[config.mk]
export PLATFORM = ihp-sg13g2
export DESIGN_NAME = poly_voice_engine
export DESIGN_NICKNAME = d
export VERILOG_FILES = /design/src/rtl/synth_pkg.sv /design/src/rtl/voice_slot_datapath.sv /design/src/rtl/poly_voice_engine.sv
export SDC_FILE = /design/constraint.sdc
export NUM_CORES = 1
export LEC_CHECK = 0
export BUFFER_PORTS_ARGS = -buffer_cell sg13g2_buf_1
export CORE_ASPECT_RATIO = 1.4
export CORE_MARGIN = 22
export CORE_UTILIZATION = 50
export CTS_BUF_LIST = sg13g2_buf_16
export CTS_CLUSTER_SIZE = 7
export DETAILED_ROUTE_END_ITERATION = 6
export HOLD_SLACK_MARGIN = 0.15
export PLACE_DENSITY = 0.67
export SLEW_MARGIN = 20
export SYNTH_ARGS = -nofsm -noshare
export SYNTH_HDL_FRONTEND = slang
export SYNTH_SLANG_ARGS = --single-unit
[constraint.sdc]
create_clock -name clk -period 7.2 [get_ports clk]
set_input_delay 0.72 -clock clk [delete_from_list [all_inputs] [get_ports clk]]
set_output_delay 0.72 -clock clk [all_outputs]
set_load 0.005 [all_outputs]
[src/rtl/synth_pkg.sv]
// Shared definitions for the poly voice engine: register map, CTRL bit layout,
// datapath widths and the saturating three-way mixer add.
package synth_pkg;

  localparam int unsigned PHASE_W = 24;
  localparam int unsigned WAVE_W  = 8;

  typedef enum logic [2:0] {
    REG_FREQ_L = 3'd0,
    REG_FREQ_M = 3'd1,
    REG_FREQ_H = 3'd2,
    REG_DUTY   = 3'd3,
    REG_VOLUME = 3'd4,
    REG_CTRL   = 3'd5
  } reg_ofs_e;

  localparam int unsigned CTRL_W       = 6;
  localparam int unsigned CTRL_EN      = 0;
  localparam int unsigned CTRL_SW_GATE = 1;
  localparam int unsigned CTRL_SQ_EN   = 2;
  localparam int unsigned CTRL_SAW_EN  = 3;
  localparam int unsigned CTRL_TRI_EN  = 4;
  localparam int unsigned CTRL_RETRIG  = 5;

  function automatic logic [WAVE_W-1:0] sat_add3(input logic [WAVE_W-1:0] a,
                                                 input logic [WAVE_W-1:0] b,
                                                 input logic [WAVE_W-1:0] c);
    logic [WAVE_W+1:0] s;
    s = (WAVE_W+2)'(a) + (WAVE_W+2)'(b) + (WAVE_W+2)'(c);
    return (s > (WAVE_W+2)'(255)) ? '1 : s[WAVE_W-1:0];
  endfunction

endpackage

[src/rtl/voice_slot_datapath.sv]
// Combinational waveform generation, mixing and gain for the voice in the
// current time slot.
module voice_slot_datapath
  import synth_pkg::*;
(
  input  logic [8:0]        phase_hi,
  input  logic [WAVE_W-1:0] duty,
  input  logic [WAVE_W-1:0] volume,
  input  logic              sq_en,
  input  logic              saw_en,
  input  logic              tri_en,
  input  logic              active,
  output logic [WAVE_W-1:0] prod
);

  logic [WAVE_W-1:0]   p;
  logic [WAVE_W-1:0]   sq;
  logic [WAVE_W-1:0]   tri_w;
  logic [WAVE_W-1:0]   mix;
  logic [2*WAVE_W-1:0] product;

  always_comb begin
    p       = phase_hi[8:1];
    sq      = (p < duty) ? '1 : '0;
    // Triangle folds on phase[23] and uses phase[22:15] for twice the slope.
    tri_w   = phase_hi[8] ? ~phase_hi[7:0] : phase_hi[7:0];
    mix     = sat_add3(sq_en  ? sq    : '0,
                       saw_en ? p     : '0,
                       tri_en ? tri_w : '0);
    product = (2*WAVE_W)'(mix) * (2*WAVE_W)'(volume);
    prod    = active ? WAVE_W'(product >> WAVE_W) : '0;
  end

endmodule

[src/rtl/poly_voice_engine.sv]
// Time-multiplexed N-voice oscillator engine: per-voice registers, phase
// accumulators and a frame accumulator producing one averaged sample per frame.
module poly_voice_engine
  import synth_pkg::*;
#(
  parameter int unsigned NUM_VOICES = 4,
  parameter int unsigned ADDR_W     = $clog2(NUM_VOICES) + 3
) (
  input  logic                  clk,
  input  logic                  rst,
  input  logic                  wr_en,
  input  logic [ADDR_W-1:0]     wr_addr,
  input  logic [7:0]            wr_data,
  input  logic [NUM_VOICES-1:0] gate_in,
  output logic [7:0]            sample_out,
  output logic                  sample_valid,
  output logic [NUM_VOICES-1:0] voice_active,
  output logic [NUM_VOICES-1:0] wrap_pulse
);

  localparam int unsigned LOG2V  = $clog2(NUM_VOICES);
  localparam int unsigned SLOT_W = (LOG2V > 0) ? LOG2V : 1;
  localparam int unsigned ACC_W  = WAVE_W + LOG2V;

  logic [PHASE_W-1:0] freq     [NUM_VOICES];
  logic [7:0]         shadow_l [NUM_VOICES];
  logic [7:0]         shadow_m [NUM_VOICES];
  logic [WAVE_W-1:0]  duty     [NUM_VOICES];
  logic [WAVE_W-1:0]  volume   [NUM_VOICES];
  logic [CTRL_W-1:0]  ctrl     [NUM_VOICES];
  logic [PHASE_W-1:0] phase    [NUM_VOICES];
  logic [NUM_VOICES-1:0] gate_hist;

  logic [SLOT_W-1:0]  slot;
  logic [SLOT_W-1:0]  wr_voice;
  logic               slot_first;
  logic               slot_last;
  logic [CTRL_W-1:0]  cur_ctrl;
  logic               cur_gate;
  logic               cur_rise;
  logic [PHASE_W:0]   phase_sum;
  logic [WAVE_W-1:0]  prod;

  logic [WAVE_W-1:0]  prod_q;
  logic               first_q;
  logic               last_q;
  logic [ACC_W-1:0]   acc;
  logic [ACC_W-1:0]   acc_next;

  always_comb begin
    voice_active = '0;
    for (int unsigned v = 0; v < NUM_VOICES; v++) begin
      voice_active[v] = ctrl[v][CTRL_EN] & (gate_in[v] | ctrl[v][CTRL_SW_GATE]);
    end
  end

  always_comb begin
    wr_voice   = SLOT_W'(wr_addr >> 3);
    slot_first = (slot == '0);
    slot_last  = (slot == SLOT_W'(NUM_VOICES - 1));
    cur_ctrl   = ctrl[slot];
    cur_gate   = gate_in[slot] | cur_ctrl[CTRL_SW_GATE];
    cur_rise   = cur_gate & ~gate_hist[slot];
    phase_sum  = {1'b0, phase[slot]} + {1'b0, freq[slot]};
    // With first set the frame sum restarts, which also covers NUM_VOICES == 1.
    acc_next   = first_q ? ACC_W'(prod_q) : acc + ACC_W'(prod_q);
  end

  voice_slot_datapath u_datapath (
    .phase_hi (phase[slot][PHASE_W-1:PHASE_W-9]),
    .duty     (duty[slot]),
    .volume   (volume[slot]),
    .sq_en    (cur_ctrl[CTRL_SQ_EN]),
    .saw_en   (cur_ctrl[CTRL_SAW_EN]),
    .tri_en   (cur_ctrl[CTRL_TRI_EN]),
    .active   (voice_active[slot]),
    .prod     (prod)
  );

  always_ff @(posedge clk) begin
    if (rst) begin
      for (int unsigned v = 0; v < NUM_VOICES; v++) begin
        freq[v]     <= '0;
        shadow_l[v] <= '0;
        shadow_m[v] <= '0;
        duty[v]     <= '0;
        volume[v]   <= '0;
        ctrl[v]     <= '0;
        phase[v]    <= '0;
      end
      gate_hist    <= '0;
      slot         <= '0;
      prod_q       <= '0;
      first_q      <= 1'b0;
      last_q       <= 1'b0;
      acc          <= '0;
      sample_out   <= '0;
      sample_valid <= 1'b0;
      wrap_pulse   <= '0;
    end else begin
      slot            <= slot_last ? '0 : slot + 1'b1;
      prod_q          <= prod;
      first_q         <= slot_first;
      last_q          <= slot_last;
      gate_hist[slot] <= cur_gate;

      wrap_pulse <= '0;
      if (cur_ctrl[CTRL_EN]) begin
        if (cur_ctrl[CTRL_RETRIG] && cur_rise) begin
          phase[slot] <= '0;
        end else begin
          phase[slot]      <= phase_sum[PHASE_W-1:0];
          wrap_pulse[slot] <= phase_sum[PHASE_W];
        end
      end

      acc          <= acc_next;
      sample_valid <= last_q;
      if (last_q) begin
        sample_out <= acc_next[ACC_W-1:LOG2V];
      end

      // Writes land after the slot read above, so a same-edge write to the
      // active voice takes effect on its next visit.
      if (wr_en) begin
        case (wr_addr[2:0])
          REG_FREQ_L: shadow_l[wr_voice] <= wr_data;
          REG_FREQ_M: shadow_m[wr_voice] <= wr_data;
          REG_FREQ_H: freq[wr_voice]     <= {wr_data, shadow_m[wr_voice], shadow_l[wr_voice]};
          REG_DUTY:   duty[wr_voice]     <= wr_data;
          REG_VOLUME: volume[wr_voice]   <= wr_data;
          REG_CTRL:   ctrl[wr_voice]     <= wr_data[CTRL_W-1:0];
          default: ;
        endcase
      end
    end
  end

endmodule

After elaboration in Yosys (flattened, before gate mapping)
Memories as Yosys holds them, arrays and structs flattened. A register that Yosys moved wholly into a read port is not among the register bits. Index checks and enable logic that the tools add are counted.

Register bits: 39. RAM bits: 344. Input port bits: 20. Memories kept: 7.

Memory list: freq (depth 4, width 24, read ports 1, clocked after Yosys merged registers in 1, write ports 4, line poly_voice_engine.sv:25) `logic [PHASE_W-1:0] freq [NUM_VOICES];`; phase (depth 4, width 24, read ports 1, clocked after Yosys merged registers in 1, write ports 4, line poly_voice_engine.sv:31) `logic [PHASE_W-1:0] phase [NUM_VOICES];`; duty (depth 4, width 8, read ports 1, clocked after Yosys merged registers in 1, write ports 4, line poly_voice_engine.sv:28) `logic [WAVE_W-1:0] duty [NUM_VOICES];`; shadow_l (depth 4, width 8, read ports 1, clocked after Yosys merged registers in 0, write ports 4, line poly_voice_engine.sv:26) `logic [7:0] shadow_l [NUM_VOICES];`; shadow_m (depth 4, width 8, read ports 1, clocked after Yosys merged registers in 0, write ports 4, line poly_voice_engine.sv:27) `logic [7:0] shadow_m [NUM_VOICES];`; volume (depth 4, width 8, read ports 1, clocked after Yosys merged registers in 1, write ports 4, line poly_voice_engine.sv:29) `logic [WAVE_W-1:0] volume [NUM_VOICES];`; 1 more memories.

Add/subtract/negate cells: 5. $mul: 1. Order comparisons: 4. Equality and inequality tests: 6. Multiplexer cells: 77. Bitwise logic cells: 16. Reductions and logical operators: 14.

Operators by type and width (number): two-way mux 8 bit (10); two-way mux 24 bit (3); OR reduction 24 bit (2); two-way mux 1 bit (45); OR reduction 8 bit (4); adder 24 x 24 -> 25 bit (1); two-way mux 2 bit (12); adder 10 x 8 -> 10 bit (2); multiplier 8 x 8 -> 16 bit (1); greater-than comparator 10 x 8 -> 1 bit, second input constant (1); two-way mux 10 bit (1); adder 8 x 8 -> 9 bit (1); < comparator 8 bit (1); inverter 8 bit (1); binary-select mux 1 bit (select 2 bit) (3); equality test 3 x 2 -> 1 bit, second input constant (2); equality test 3 bit, second input constant (2); two-way mux 6 bit (1); bitwise OR 1 bit (6); OR reduction 6 bit (1); AND 1 bit (5); AND 4 bit (1); bitwise mux 4 bit (1); OR reduction 2 bit (2); 11 further kinds (14).

Depth between registers and ports, before layout
Gate-level depths: netlist of run 1.

Depth after elaboration: 12. Gate-level depth with buffers: 42.

Hierarchy
From an unflattened synthesis of run 1, not the netlist that was laid out.

Cell total of the unflattened synthesis: 2887. Area total of the unflattened synthesis: 44091.7 µm².

By module, submodules not included: poly_voice_engine (instances 1, cells an instance 2034, area an instance 35425.2 µm², seq. area each 18762.7 µm²); voice_slot_datapath (instances 1, cells an instance 853, area an instance 8666.4 µm², seq. area each 0.0 µm²).

Worst setup path before layout of run 1
No wires, ideal clock.

Path kind: reg-to-reg. Start point: register slot[0]. End point: register prod_q[7]. Library setup time: 0.126 ns. Arrival: 4.696 ns. Setup slack: 2.378 ns. Stages on the path, launching flop included: 39. Period minus slack after synthesis: 4.822 ns. Path through: dfrbpq_1 -> buf_16 -> buf_16 -> mux4_1 -> nor2b_2 -> o21ai_1 -> o21ai_1 -> buf_4 -> a221oi_1 -> buf_4 -> mux2_1 -> buf_2 -> and3_1 -> buf_1 -> a21o_1 -> buf_4 -> a221oi_1 -> buf_8 -> (+3 left out) -> a221oi_1 -> xor2_1 -> xor2_1 -> xnor2_1 -> mux2_1 -> a221oi_1 -> a21o_2 -> buf_8 -> nand3_1 -> buf_4 -> a221oi_1 -> o21ai_1 -> a221oi_1 -> a221oi_1 -> or3_1 -> o21ai_1 -> o21ai_1 -> a21oi_1.

RTL lines: start: declaration (line poly_voice_engine.sv:34) `logic [SLOT_W-1:0] slot;`; start signal: assignment (line poly_voice_engine.sv:101) `slot <= slot_last ? '0 : slot + 1'b1;`; end signal: assignment (line poly_voice_engine.sv:102) `prod_q <= prod;`; end: declaration (line poly_voice_engine.sv:44) `logic [WAVE_W-1:0] prod_q;`.

==> results of run 1 <==
registers in the layout, summed over array words and instances, names as in the netlist:
signal,count
prod_q,8
last_q,1
phase,96
ctrl,24
first_q,1
gate_hist,4
sample_out,8
shadow_l,32
wrap_pulse,4
duty,32
slot,2
freq,96
shadow_m,32
volume,32
sample_valid,1
acc,10
stage by stage:
| step | hold slack [ns] | worst slack, ns | total power (uW) |
|---|---|---|---|
| after floorplan | 0.262 | 2.38 | 3080 |
| after global placement | 0.269 | 0.581 | 3120 |
| after detailed placement | 0.272 | 0.308 | 3120 |
| after CTS | 0.279 | 0.297 | 5080 |
| after global routing | 0.296 | -0.00418 | 5170 |
| final | 0.280 | 0.469 | 5070 |
where the power goes:
part           internal, uW  total (uW)  switching (uW)
sequential             2900        2900            5.48
combinational          83.6         194             110
clock                  1310        1970             655
total                  4290        5070             770
cell type report:
type / instances / area [sq um] / share of cell area (%)
Multi-Input combinational cell: 2019 / 20900 / 43.6
Sequential cell: 383 / 18800 / 39.2
Clock buffer: 65 / 2950 / 6.16
Tie cell: 383 / 2780 / 5.81
Timing Repair Buffer: 263 / 1930 / 4.03
Inverter: 101 / 552 / 1.15
Clock inverter: 1 / 7.26 / 0.0152
per-layer routing:
metal	vias up	track usage (%)	routed length, um	part of all wire (%)
Metal1	10200	-	-	-
Metal2	9236	26.9	47600	56
Metal3	732	13.0	31600	37
Metal4	16	0.830	5940	7.0
Metal5	-	0	68	0.080
critical path, delay by kind of cell (launching register included):
family / cells / cell delay [ns]
muxes: 4 / 1.05
xor gates and xnor gates: 3 / 0.75
buffers and inverters: 4 / 0.79
DFF: 1 / 0.27
and+or+nand+nor: 5 / 0.81
AOI/OAI and AO/OA: 15 / 2.92
cell families (layout without fill, tap and decap cells):
family / count (synthesis) / count (layout) / share of synthesized area (%)
and+or+nand+nor: 1131 / 1131 / 21.0
AOI/OAI and AO/OA: 612 / 612 / 13.9
buffers and inverters: 392 / 430 / 7.66
DFF: 383 / 383 / 43.7
xor gates and xnor gates: 142 / 142 / 4.80
muxes: 134 / 134 / 8.87
other: 1 / 383 / 0.0169
synth_stat cells (4+ instances only):
library cell / count
nand2b_2: 4
a21oi_1: 97
a22oi_1: 70
buf_2: 23
nand3b_1: 4
a21o_1: 33
and2_1: 48
nand4_1: 20
nand2_1: 671
and3_1: 8
mux4_1: 69
xnor2_1: 111
buf_16: 6
and3_2: 4
buf_1: 232
nand3_1: 48
a221oi_1: 24
or4_1: 5
mux2_1: 65
nor2b_1: 27
nand2b_1: 27
nor3_2: 6
buf_8: 15
or2_1: 23
dfrbpq_1: 383
buf_4: 15
nor2_1: 184
nand2_2: 5
inv_1: 100
nor3_1: 25
and4_1: 11
a21oi_2: 8
o21ai_1: 379
or3_1: 6
xor2_1: 31
how the worst max path moves through the flow:
stage | startpoint | slack (ns) | end
2_1_floorplan | slot[0]$_SDFF_PP0_ | 2.38 | prod_q[7]$_SDFF_PP0_
3_3_place_gp | slot[1]$_SDFF_PP0_ | 0.58 | prod_q[7]$_SDFF_PP0_
3_5_place_dp | slot[1]$_SDFF_PP0_ | 0.31 | prod_q[7]$_SDFF_PP0_
4_1_cts | slot[1]$_SDFF_PP0_ | 0.30 | prod_q[7]$_SDFF_PP0_
5_1_grt | slot[1]$_SDFF_PP0_ | -0.004 | prod_q[7]$_SDFF_PP0_
6_report | slot[1]$_SDFF_PP0_ | 0.47 | prod_q[7]$_SDFF_PP0_
==> summary.md, run 1 <==
Synthesis
- **count of unique library cells instantiated by Yosys** 43
- **#FFs+latches synth** 383
- **Warnings, synthesis** 1
- **ys flop type** dfrbpq_1
- **cell area after synthesis** 0.0429 sq mm
- **synth top area cells** dfrbpq_1 (44%), nand2_1 (11%), o21ai_1 (8.0%)
- **top cell type's share of synthesized area** 43.7%
- **Mapped Cells** 2795
- **Yosys top cell by area** dfrbpq_1
- **share of synthesized area occupied by flip-flops and latches** 43.7%
- **average size of a mapped cell** 15.4 sq um

Layout
- **final cell utilization of the core** 56.3%
- **diode count** 0
- **layout filler cell count** 4686
- **share of layout cells above drive strength 1** 3.33%
- **commonest non-fill, non-tap cells in the layout** nand2_1 (671), dfrbpq_1 (383), tiehi (383)
- **cell area after layout** 0.0478 sq mm
- **post-route insts no fill** 3215
- **most common cell after layout, fill and taps aside** nand2_1
- **Syn-to-layout area delta** 11.5%
- **post-layout net count** 3235

Setup path
- **worst reg2reg setup slack** 0.47 ns
- **critical path capture point type** register
- **destination of the worst register-to-register timing path** prod_q[7]$_SDFF_PP0_
- **arrival time reported for the critical path endpoint** 6.88 ns
- **startpoint kind of the worst setup timing path** register
- **critical register-to-register path startpoint** slot[1]$_SDFF_PP0_
- **category of the critical setup timing path** register to register
- **R2R cell count** 31
- **slowest cell on the critical path** mux4_1
- **library cell appearing most often on the critical path** a221oi_1
- **slowest stage delay, CP** 0.45 ns
- **crit-path max FO** 8
- **required time reported for the critical path endpoint** 7.35 ns

Place
- **post-placement cell area** 0.0449 sq mm
- **buffers added on ports** 36
- **GPL Wtd Cong** 0.482
- **placed cells** 3146
- **HPWL Detailed** 67600 um

Floorplan
- **number of placed I/O pins** 37
- **full die area** 0.114 sq mm
- **well tap count** 0
- **initial cell density of the core** 50.5%
- **row cnt** 91
- **overall die width** 292 um
- **height of the die** 391 um
- **Core Box Area** 0.0850 sq mm

Global route
- **GR Util All Layers** 9.78%
- **wire length of the first global-routing pass** 134000 um
- **pin count of the biggest net entering global routing** 9
- **number of antenna violations at the first check in global routing** 0
- **via count of the first global-routing pass** 19.6k
- **final global-route overflow total** 0

Pwr
- **leakage power figure** 2.54 uW
- **peak supply drop** 0.00665 V
- **PD cells** 106 mW/mm^2

Clock tree
- **CTS clk-pin slew, worst paths** 0.02 ns
- **cts-stage hold buffer count** 0
- **number of buffers created by CTS** 64
- **Root Driver** buf_16
- **number of clock sinks seen by CTS** 383
- **clock insertion delay at the later pin of the skew report** 0.29 ns
- **maximum number of buffers from clock root to sink** 3
- **CTS tree** done
- **number of buffers inserted by post-CTS setup repair** 0
- **CTS H-tree depth** 3
- **post-CTS resize count** 0

Detailed routing
- **number of remaining DRC errors** 0
- **vias after detailed routing** 20.2k
- **Avg WL per Cell** 26.5 um
- **1st-iter DRT viols** 1356
- **total wire length after detailed routing** 85300 um
- **iteration count of the initial detailed-routing pass** 5
- **residual antenna-violating net count after detailed routing** 0
- **number of vias per cell** 6.27

STA
- **fin crit period** 6.73 ns
- **Fin Setup TNS** 0 ns
- **max-fanout violation count** 0
- **peak clock frequency supported by timing** 149 MHz
- **crit share post-route** 93.5%
- **number of setup violations in the final report** 0
- **number of hold violations in the final report** 0
- **relative slew slack** 77.2%
- **Slew @ Worst Pin** 0.572 ns
- **pins over their slew limit** 0
- **final clock skew** 0.0107 ns

Hold path
- **number of cells on the worst hold path** 2
- **HP Start** shadow_m[0][2]$_SDFFCE_PN0P_
- **class of the tightest hold or removal check** register to register
- **Hold Path Sink** freq[0][10]$_SDFFCE_PN0P_

Status
- **outcome** finished, final reports clean

Run
- **reported max-cap violation count** 0

Power figures use the tool's default switching activity.
==> inputs of run 2 (changes only) <==
--- a/config.mk
+++ b/config.mk
@@ -6,14 +6,17 @@
 export NUM_CORES = 1
 export LEC_CHECK = 0
 export BUFFER_PORTS_ARGS = -buffer_cell sg13g2_buf_1
+export CAP_MARGIN = 5
+export CELL_PAD_IN_SITES_DETAIL_PLACEMENT = 2
+export CELL_PAD_IN_SITES_GLOBAL_PLACEMENT = 2
 export CORE_ASPECT_RATIO = 1.4
 export CORE_MARGIN = 22
-export CORE_UTILIZATION = 50
+export CORE_UTILIZATION = 46
 export CTS_BUF_LIST = sg13g2_buf_16
 export CTS_CLUSTER_SIZE = 7
 export DETAILED_ROUTE_END_ITERATION = 6
 export HOLD_SLACK_MARGIN = 0.15
-export PLACE_DENSITY = 0.67
+export PLACE_DENSITY_LB_ADDON = 0.1
 export SLEW_MARGIN = 20
 export SYNTH_ARGS = -nofsm -noshare
 export SYNTH_HDL_FRONTEND = slang
==> run 2 against run 1 <==
  * Core utilization shrank 4.6 points
  * Sequential share of layout area is essentially flat
  * Wire length grew 25%
  * Worst hold slack gained 0.0023 ns
  * Maximum frequency shrank 0.23%
  * Critical path type unchanged
  * Via count grew 0.96%
  * Clock-buffer cell count is the same
  * Combinational power grew 6%
  * Register-to-register slack lost 0.02 ns
  * Critical path depth grew 3
==> summary.md, run 2 (synthesized netlist as in run 1, its figures left out) <==
Status
- **outcome** finished, final reports clean

Detailed routing
- **Avg WL per Cell** 33.1 um, +25%
- **total wire length after detailed routing** 106000 um, +25%
- **residual antenna-violating net count after detailed routing** 0, unchanged
- **number of remaining DRC errors** 0, unchanged
- **1st-iter DRT viols** 1215, -10%
- **vias after detailed routing** 20.4k, +0.96%
- **iteration count of the initial detailed-routing pass** 4, -1
- **number of vias per cell** 6.33, +1.0%

Setup path
- **category of the critical setup timing path** register to register
- **crit-path max FO** 8, unchanged
- **worst reg2reg setup slack** 0.45 ns, -0.02 ns
- **slowest stage delay, CP** 0.42 ns, -0.03 ns
- **slowest cell on the critical path** mux4_1
- **destination of the worst register-to-register timing path** prod_q[7]$_SDFF_PP0_
- **arrival time reported for the critical path endpoint** 6.90 ns, +0.02 ns
- **startpoint kind of the worst setup timing path** register
- **required time reported for the critical path endpoint** 7.35 ns, about the same
- **critical path capture point type** register
- **critical register-to-register path startpoint** slot[1]$_SDFF_PP0_
- **R2R cell count** 34, +9.7%

Clock tree
- **Root Driver** buf_16
- **number of buffers created by CTS** 64, unchanged
- **CTS H-tree depth** 3, unchanged
- **CTS tree** done
- **number of buffers inserted by post-CTS setup repair** 0, unchanged
- **clock insertion delay at the later pin of the skew report** 0.29 ns, about the same
- **post-CTS resize count** 0, unchanged
- **maximum number of buffers from clock root to sink** 3, unchanged
- **number of clock sinks seen by CTS** 383, unchanged
- **CTS clk-pin slew, worst paths** 0.03 ns, about the same
- **cts-stage hold buffer count** 0, unchanged

Layout
- **layout filler cell count** 5890, +26%
- **biggest regs** freq x96, phase x96
- **Syn-to-layout area delta** 11.4%, about the same
- **post-layout net count** 3233, -0.062%
- **most common cell after layout, fill and taps aside** nand2_1
- **diode count** 0, unchanged
- **commonest non-fill, non-tap cells in the layout** nand2_1 (671), dfrbpq_1 (383), tiehi (383)
- **share of layout cells above drive strength 1** 3.24%, -0.091 points

Floorplan
- **full die area** 0.122 sq mm, +7.5%
- **height of the die** 405 um, +3.8%
- **well tap count** 0, unchanged
- **overall die width** 302 um, +3.6%
- **initial cell density of the core** 46.4%, -4.1 points
- **row cnt** 95, +4.4%
- **number of placed I/O pins** 37, unchanged
- **Core Box Area** 0.0926 sq mm, +8.9%

Run
- **reported max-cap violation count** 0, unchanged

STA
- **peak clock frequency supported by timing** 148 MHz, -0.23%
- **relative slew slack** 76.7%, -0.45 points
- **final clock skew** 0.0170 ns, +0.00627 ns
- **worst hold slack after final layout** 0.283 ns, +0.00233 ns
- **crit share post-route** 93.7%, +0.21 points
- **Fin Setup TNS** 0 ns, unchanged
- **fin crit period** 6.75 ns, +0.0152 ns
- **pins over their slew limit** 0, unchanged
- **max-fanout violation count** 0, unchanged
- **number of setup violations in the final report** 0, unchanged
- **number of hold violations in the final report** 0, unchanged
- **Slew @ Worst Pin** 0.583 ns, +0.0112 ns

Pwr
- **peak supply drop** 0.00310 V, -53%
- **PD cells** 107 mW/mm^2, +0.79%
- **leakage power figure** 2.94 uW, +16%

Hold path
- **Hold Path Sink** freq[0][10]$_SDFFCE_PN0P_
- **number of cells on the worst hold path** 2, unchanged
- **HP Start** shadow_m[0][2]$_SDFFCE_PN0P_
- **class of the tightest hold or removal check** register to register

Place
- **GPL Wtd Cong** 0.494, +2.6%
- **HPWL Detailed** 83100 um, +23%
- **buffers added on ports** 36, unchanged

Global route
- **pin count of the biggest net entering global routing** 9, unchanged
- **GR Util All Layers** 11.3%, +1.5 points
- **number of antenna violations at the first check in global routing** 0, unchanged
- **final global-route overflow total** 0, unchanged
- **wire length of the first global-routing pass** 162000 um, +21%
- **via count of the first global-routing pass** 21.3k, +8.9%

[run 2: cell types whose count changed in the layout (fill, tap and decap cells not counted), sizes merged]
cell / before / now
buf: 328 / 326
[run 2: where the power goes]
part / internal (uW) / switching [uW]
clock network: 1310 / 679
registers: 2900 / 6.83
logic: 83.9 / 121
[run 2: final cells by class]
cell class	count	area, sq um	area share (%)
timing repair buffer	261	1900	3.98
multi-input combinational	2019	20900	43.6
tie	383	2780	5.81
clock inverter	1	7.26	0.0152
inverter	101	552	1.15
sequential	383	18800	39.2
clock buffer	65	2950	6.17
[run 2: worst max-delay path: cells and delay by family, from the launching register on]
family | cells | cell delay [ns]
AND/OR/NAND/NOR | 7 | 0.95
multiplexers | 2 | 0.56
flip-flops | 1 | 0.25
XOR/XNOR | 7 | 1.36
buffers and inverters | 8 | 1.59
AO/OA/AOI/OAI | 10 | 1.89
[run 2: how the worst max path moves through the flow]
stage	start	endpoint	slack (ns)	depth (start not counted)
floorplan	slot[0]$_SDFF_PP0_	prod_q[7]$_SDFF_PP0_	2.38	38
global placement	slot[1]$_SDFF_PP0_	prod_q[7]$_SDFF_PP0_	0.74	33
detailed placement	slot[1]$_SDFF_PP0_	prod_q[7]$_SDFF_PP0_	0.44	34
CTS	slot[1]$_SDFF_PP0_	prod_q[7]$_SDFF_PP0_	0.39	33
global route	slot[1]$_SDFF_PP0_	prod_q[7]$_SDFF_PP0_	-0.02	34
finish	slot[1]$_SDFF_PP0_	prod_q[7]$_SDFF_PP0_	0.45	34
[run 2: metal layers]
metal | wire length (um) | track usage [%]
Metal2 | 65400 | 32.3
Metal3 | 37500 | 14.2
Metal4 | 3400 | 0.584
Metal5 | 0 | 0
[run 2: stage by stage]
step,util [%],cell area [sq um],instances,power [uW],setup WS (ns)
global route,51.7,47800,3213,5210,-0.0229
CTS,51.6,47800,3210,5110,0.385
floorplan,-,45700,3177,3080,2.38
finish,51.7,47800,3213,5100,0.454
global placement,48.4,44800,3144,3120,0.740
detailed placement,48.4,44800,3144,3130,0.443
==> inputs of run 3 (changes only) <==
--- a/config.mk
+++ b/config.mk
@@ -5,13 +5,14 @@
 export SDC_FILE = /design/constraint.sdc
 export NUM_CORES = 1
 export LEC_CHECK = 0
+export ABC_AREA = 1
 export BUFFER_PORTS_ARGS = -buffer_cell sg13g2_buf_1
 export CAP_MARGIN = 5
 export CELL_PAD_IN_SITES_DETAIL_PLACEMENT = 2
 export CELL_PAD_IN_SITES_GLOBAL_PLACEMENT = 2
 export CORE_ASPECT_RATIO = 1.4
 export CORE_MARGIN = 22
-export CORE_UTILIZATION = 46
+export CORE_UTILIZATION = 45
 export CTS_BUF_LIST = sg13g2_buf_16
 export CTS_CLUSTER_SIZE = 7
 export DETAILED_ROUTE_END_ITERATION = 6
==> run 3 against run 2 <==
  * First-iteration DRC count shrank 32%
  * Wire length is 8.0% lower
  * Non-clock buffer count is 84 lower
  * Clock-buffer cell count unchanged
  * Die area decreased by 6.1%
==> summary.md, run 3 <==
Status
- **outcome** finished, final reports clean

Setup path
- **startpoint kind of the worst setup timing path** register
- **critical path capture point type** register
- **slowest stage delay, CP** 0.37 ns, -0.05 ns
- **required time reported for the critical path endpoint** 7.37 ns, +0.02 ns
- **slowest cell on the critical path** nand3_1
- **worst reg2reg setup slack** 1.46 ns, +1.01 ns
- **arrival time reported for the critical path endpoint** 5.91 ns, -0.99 ns
- **category of the critical setup timing path** register to register
- **crit-path max FO** 8, unchanged
- **library cell appearing most often on the critical path** nand2_2

STA
- **relative slew slack** 79.1%, +2.4 points
- **number of hold violations in the final report** 0, unchanged
- **crit share post-route** 79.7%, -14 points
- **pins over their slew limit** 0, unchanged
- **unrepaired setup endpoints after global routing** false
- **worst hold slack after final layout** 0.287 ns, +0.00400 ns
- **peak clock frequency supported by timing** 174 MHz, +18%
- **number of setup violations in the final report** 0, unchanged
- **Slew @ Worst Pin** 0.523 ns, -0.0603 ns
- **max-fanout violation count** 0, unchanged
- **final clock skew** 0.0106 ns, -0.00639 ns
- **Fin Setup TNS** 0 ns, unchanged
- **fin crit period** 5.74 ns, -1.01 ns

Clock tree
- **CTS clk-pin slew, worst paths** 0.03 ns, about the same
- **cts-stage hold buffer count** 0, unchanged
- **CTS H-tree depth** 3, unchanged
- **number of buffers inserted by post-CTS setup repair** 0, unchanged
- **number of buffers created by CTS** 64, unchanged
- **number of clock sinks seen by CTS** 383, unchanged
- **clock insertion delay at the later pin of the skew report** 0.30 ns, about the same
- **post-CTS resize count** 0, unchanged
- **Root Driver** buf_16
- **CTS tree** done
- **maximum number of buffers from clock root to sink** 3, unchanged

Layout
- **Syn-to-layout area delta** 13.1%
- **biggest regs** freq x96, phase x96
- **area of combinational cells with multiple inputs** 0.0171 sq mm, -18%
- **post-route insts no fill** 3136, -2.4%
- **share of layout cells above drive strength 1** 5.93%, +2.7 points
- **post-layout net count** 3156, -2.4%
- **cell area after layout** 0.0442 sq mm, -7.6%
- **final cell utilization of the core** 51.1%, -0.57 points
- **most common cell after layout, fill and taps aside** nand2_1
- **diode count** 0, unchanged
- **area taken by flip-flops and latches** 0.0188 sq mm, unchanged
- **layout filler cell count** 5624, -4.5%
- **commonest non-fill, non-tap cells in the layout** nand2_1 (622), o21ai_1 (411), dfrbpq_1 (383), tiehi (383), inv_1 (209)

Pwr
- **reported net switching power** 845 uW, +4.8%
- **clock power share** 39.3%, +0.3 points
- **leakage power figure** 2.77 uW, -5.8%
- **portion of total power attributed to combinational logic** 3.6%, -0.4 points
- **internal power of the cells** 4240 uW, -1.1%
- **sequential power share** 57.1%, +0.2 points
- **PD cells** 115 mW/mm^2, +8.0%
- **net switching share of the total power** 16.6%, +0.79 points
- **peak supply drop** 0.00516 V, +66%

Place
- **placed cells** 3070, -2.4%
- **buffers added on ports** 36, unchanged
- **GPL Wtd Cong** 0.483, -2.3%
- **HPWL Detailed** 76600 um, -7.7%
- **post-placement cell area** 0.0412 sq mm, -8.1%

Detailed routing
- **iteration count of the initial detailed-routing pass** 5, +1
- **Routed Metal2 length** 56800 um, -13%
- **vias after detailed routing** 18.9k, -7.3%
- **1st-iter DRT viols** 829, -32%
- **residual antenna-violating net count after detailed routing** 0, unchanged
- **Metal4 routed wirelength** 2530 um, -26%
- **Avg WL per Cell** 31.2 um, -5.8%
- **number of remaining DRC errors** 0, unchanged
- **routed length on Metal3** 38400 um, +2.4%
- **total wire length after detailed routing** 97700 um, -8.0%
- **number of vias per cell** 6.02, -5.0%
- **uppermost routed layer** Metal4

Floorplan
- **number of placed I/O pins** 37, unchanged
- **Core Box Area** 0.0865 sq mm, -6.6%
- **height of the die** 393 um, -3.2%
- **overall die width** 293 um, -3.0%
- **row cnt** 92, -3.2%
- **initial cell density of the core** 45.2%, -1.2 points
- **well tap count** 0, unchanged
- **full die area** 0.115 sq mm, -6.1%

Synthesis
- **top cells by instance count after synthesis** nand2_1 (622), o21ai_1 (411), dfrbpq_1 (383)
- **ys flop type** dfrbpq_1
- **top cell type's share of synthesized area** 48.0%, +4.3 points
- **share of synthesized area occupied by flip-flops and latches** 48.0%, +4.3 points
- **cell area after synthesis** 0.0391 sq mm, -9.0%
- **synth top area cells** dfrbpq_1 (48%), nand2_1 (12%), o21ai_1 (9.5%)
- **average size of a mapped cell** 14.4 sq um, -6.0%
- **Warnings, synthesis** 1, unchanged
- **count leader, synth** nand2_1
- **Yosys top cell by area** dfrbpq_1
- **count of unique library cells instantiated by Yosys** 36, -16%
- **#FFs+latches synth** 383, unchanged
- **Mapped Cells** 2707, -3.1%

Global route
- **pin count of the biggest net entering global routing** 9, unchanged
- **via count of the first global-routing pass** 20.1k, -6.1%
- **GR Util All Layers** 11.0%, -0.29 points
- **wire length of the first global-routing pass** 148000 um, -8.8%
- **number of antenna violations at the first check in global routing** 0, unchanged
- **final global-route overflow total** 0, unchanged

Run
- **reported max-cap violation count** 0, unchanged

Hold path
- **class of the tightest hold or removal check** register to register

==> run 3: kinds of logic after synthesis <==
logic type / synth area share [%]
buf+inv: 8.31
flops: 48.0
xor+xnor: 3.38
mux: 0.790
other cells: 0.0186
simple gates: 24.2
compound gates: 15.3
==> run 3: worst paths after layout <==
path | startpoint | cells past startpoint | end
setup / recovery | slot[1]$_SDFF_PP0_ | 49 | prod_q[6]$_SDFF_PP0_
hold / removal | shadow_m[1][2]$_SDFFCE_PN0P_ | 2 | shadow_m[1][2]$_SDFFCE_PN0P_
setup reg to reg | slot[1]$_SDFF_PP0_ | 49 | prod_q[6]$_SDFF_PP0_
hold reg to reg | shadow_m[1][2]$_SDFFCE_PN0P_ | 2 | shadow_m[1][2]$_SDFFCE_PN0P_
==> run 3: critical path, delay by kind of cell (launching register included) <==
| kind | cells | cell delay (ns) |
|---|---|---|
| AOI/OAI and AO/OA | 1 | 0.15 |
| xor gates and xnor gates | 5 | 0.86 |
| and+or+nand+nor | 38 | 3.36 |
| buffers and inverters | 5 | 1.00 |
| DFF | 1 | 0.27 |
==> run 3: per-stage QoR <==
step / total power (uW) / worst slack (ns)
2_1_floorplan: 3050 / 3.13
3_3_place_gp: 3100 / 1.87
3_5_place_dp: 3110 / 1.57
4_1_cts: 5080 / 1.54
5_1_grt: 5190 / 0.912
6_report: 5090 / 1.46
==> run 3: power groups by stage <==
stage / clock (uW) / sequential, uW / combinational [uW]
6_report: 2000 / 2910 / 182
5_1_grt: 2070 / 2910 / 202
4_1_cts: 2000 / 2910 / 177
3_5_place_dp: 0 / 2930 / 175
3_3_place_gp: 0 / 2930 / 171
2_1_floorplan: 0 / 2930 / 125
==> run 3: area by class of cell <==
class / instances / share of cell area, %
inverter: 228 / 3.04
tie: 383 / 6.29
sequential: 383 / 42.5
multi-input combinational: 1899 / 38.6
clock inverter: 1 / 0.0164
clock buffer: 65 / 6.67
timing repair buffer: 177 / 2.91
==> run 3: routing by layer <==
layer   GRT usage, %  vias up
Metal4         0.305        0
Metal3          15.6      313
Metal1             -     9584
Metal2          29.7     8975
Metal5             0        -
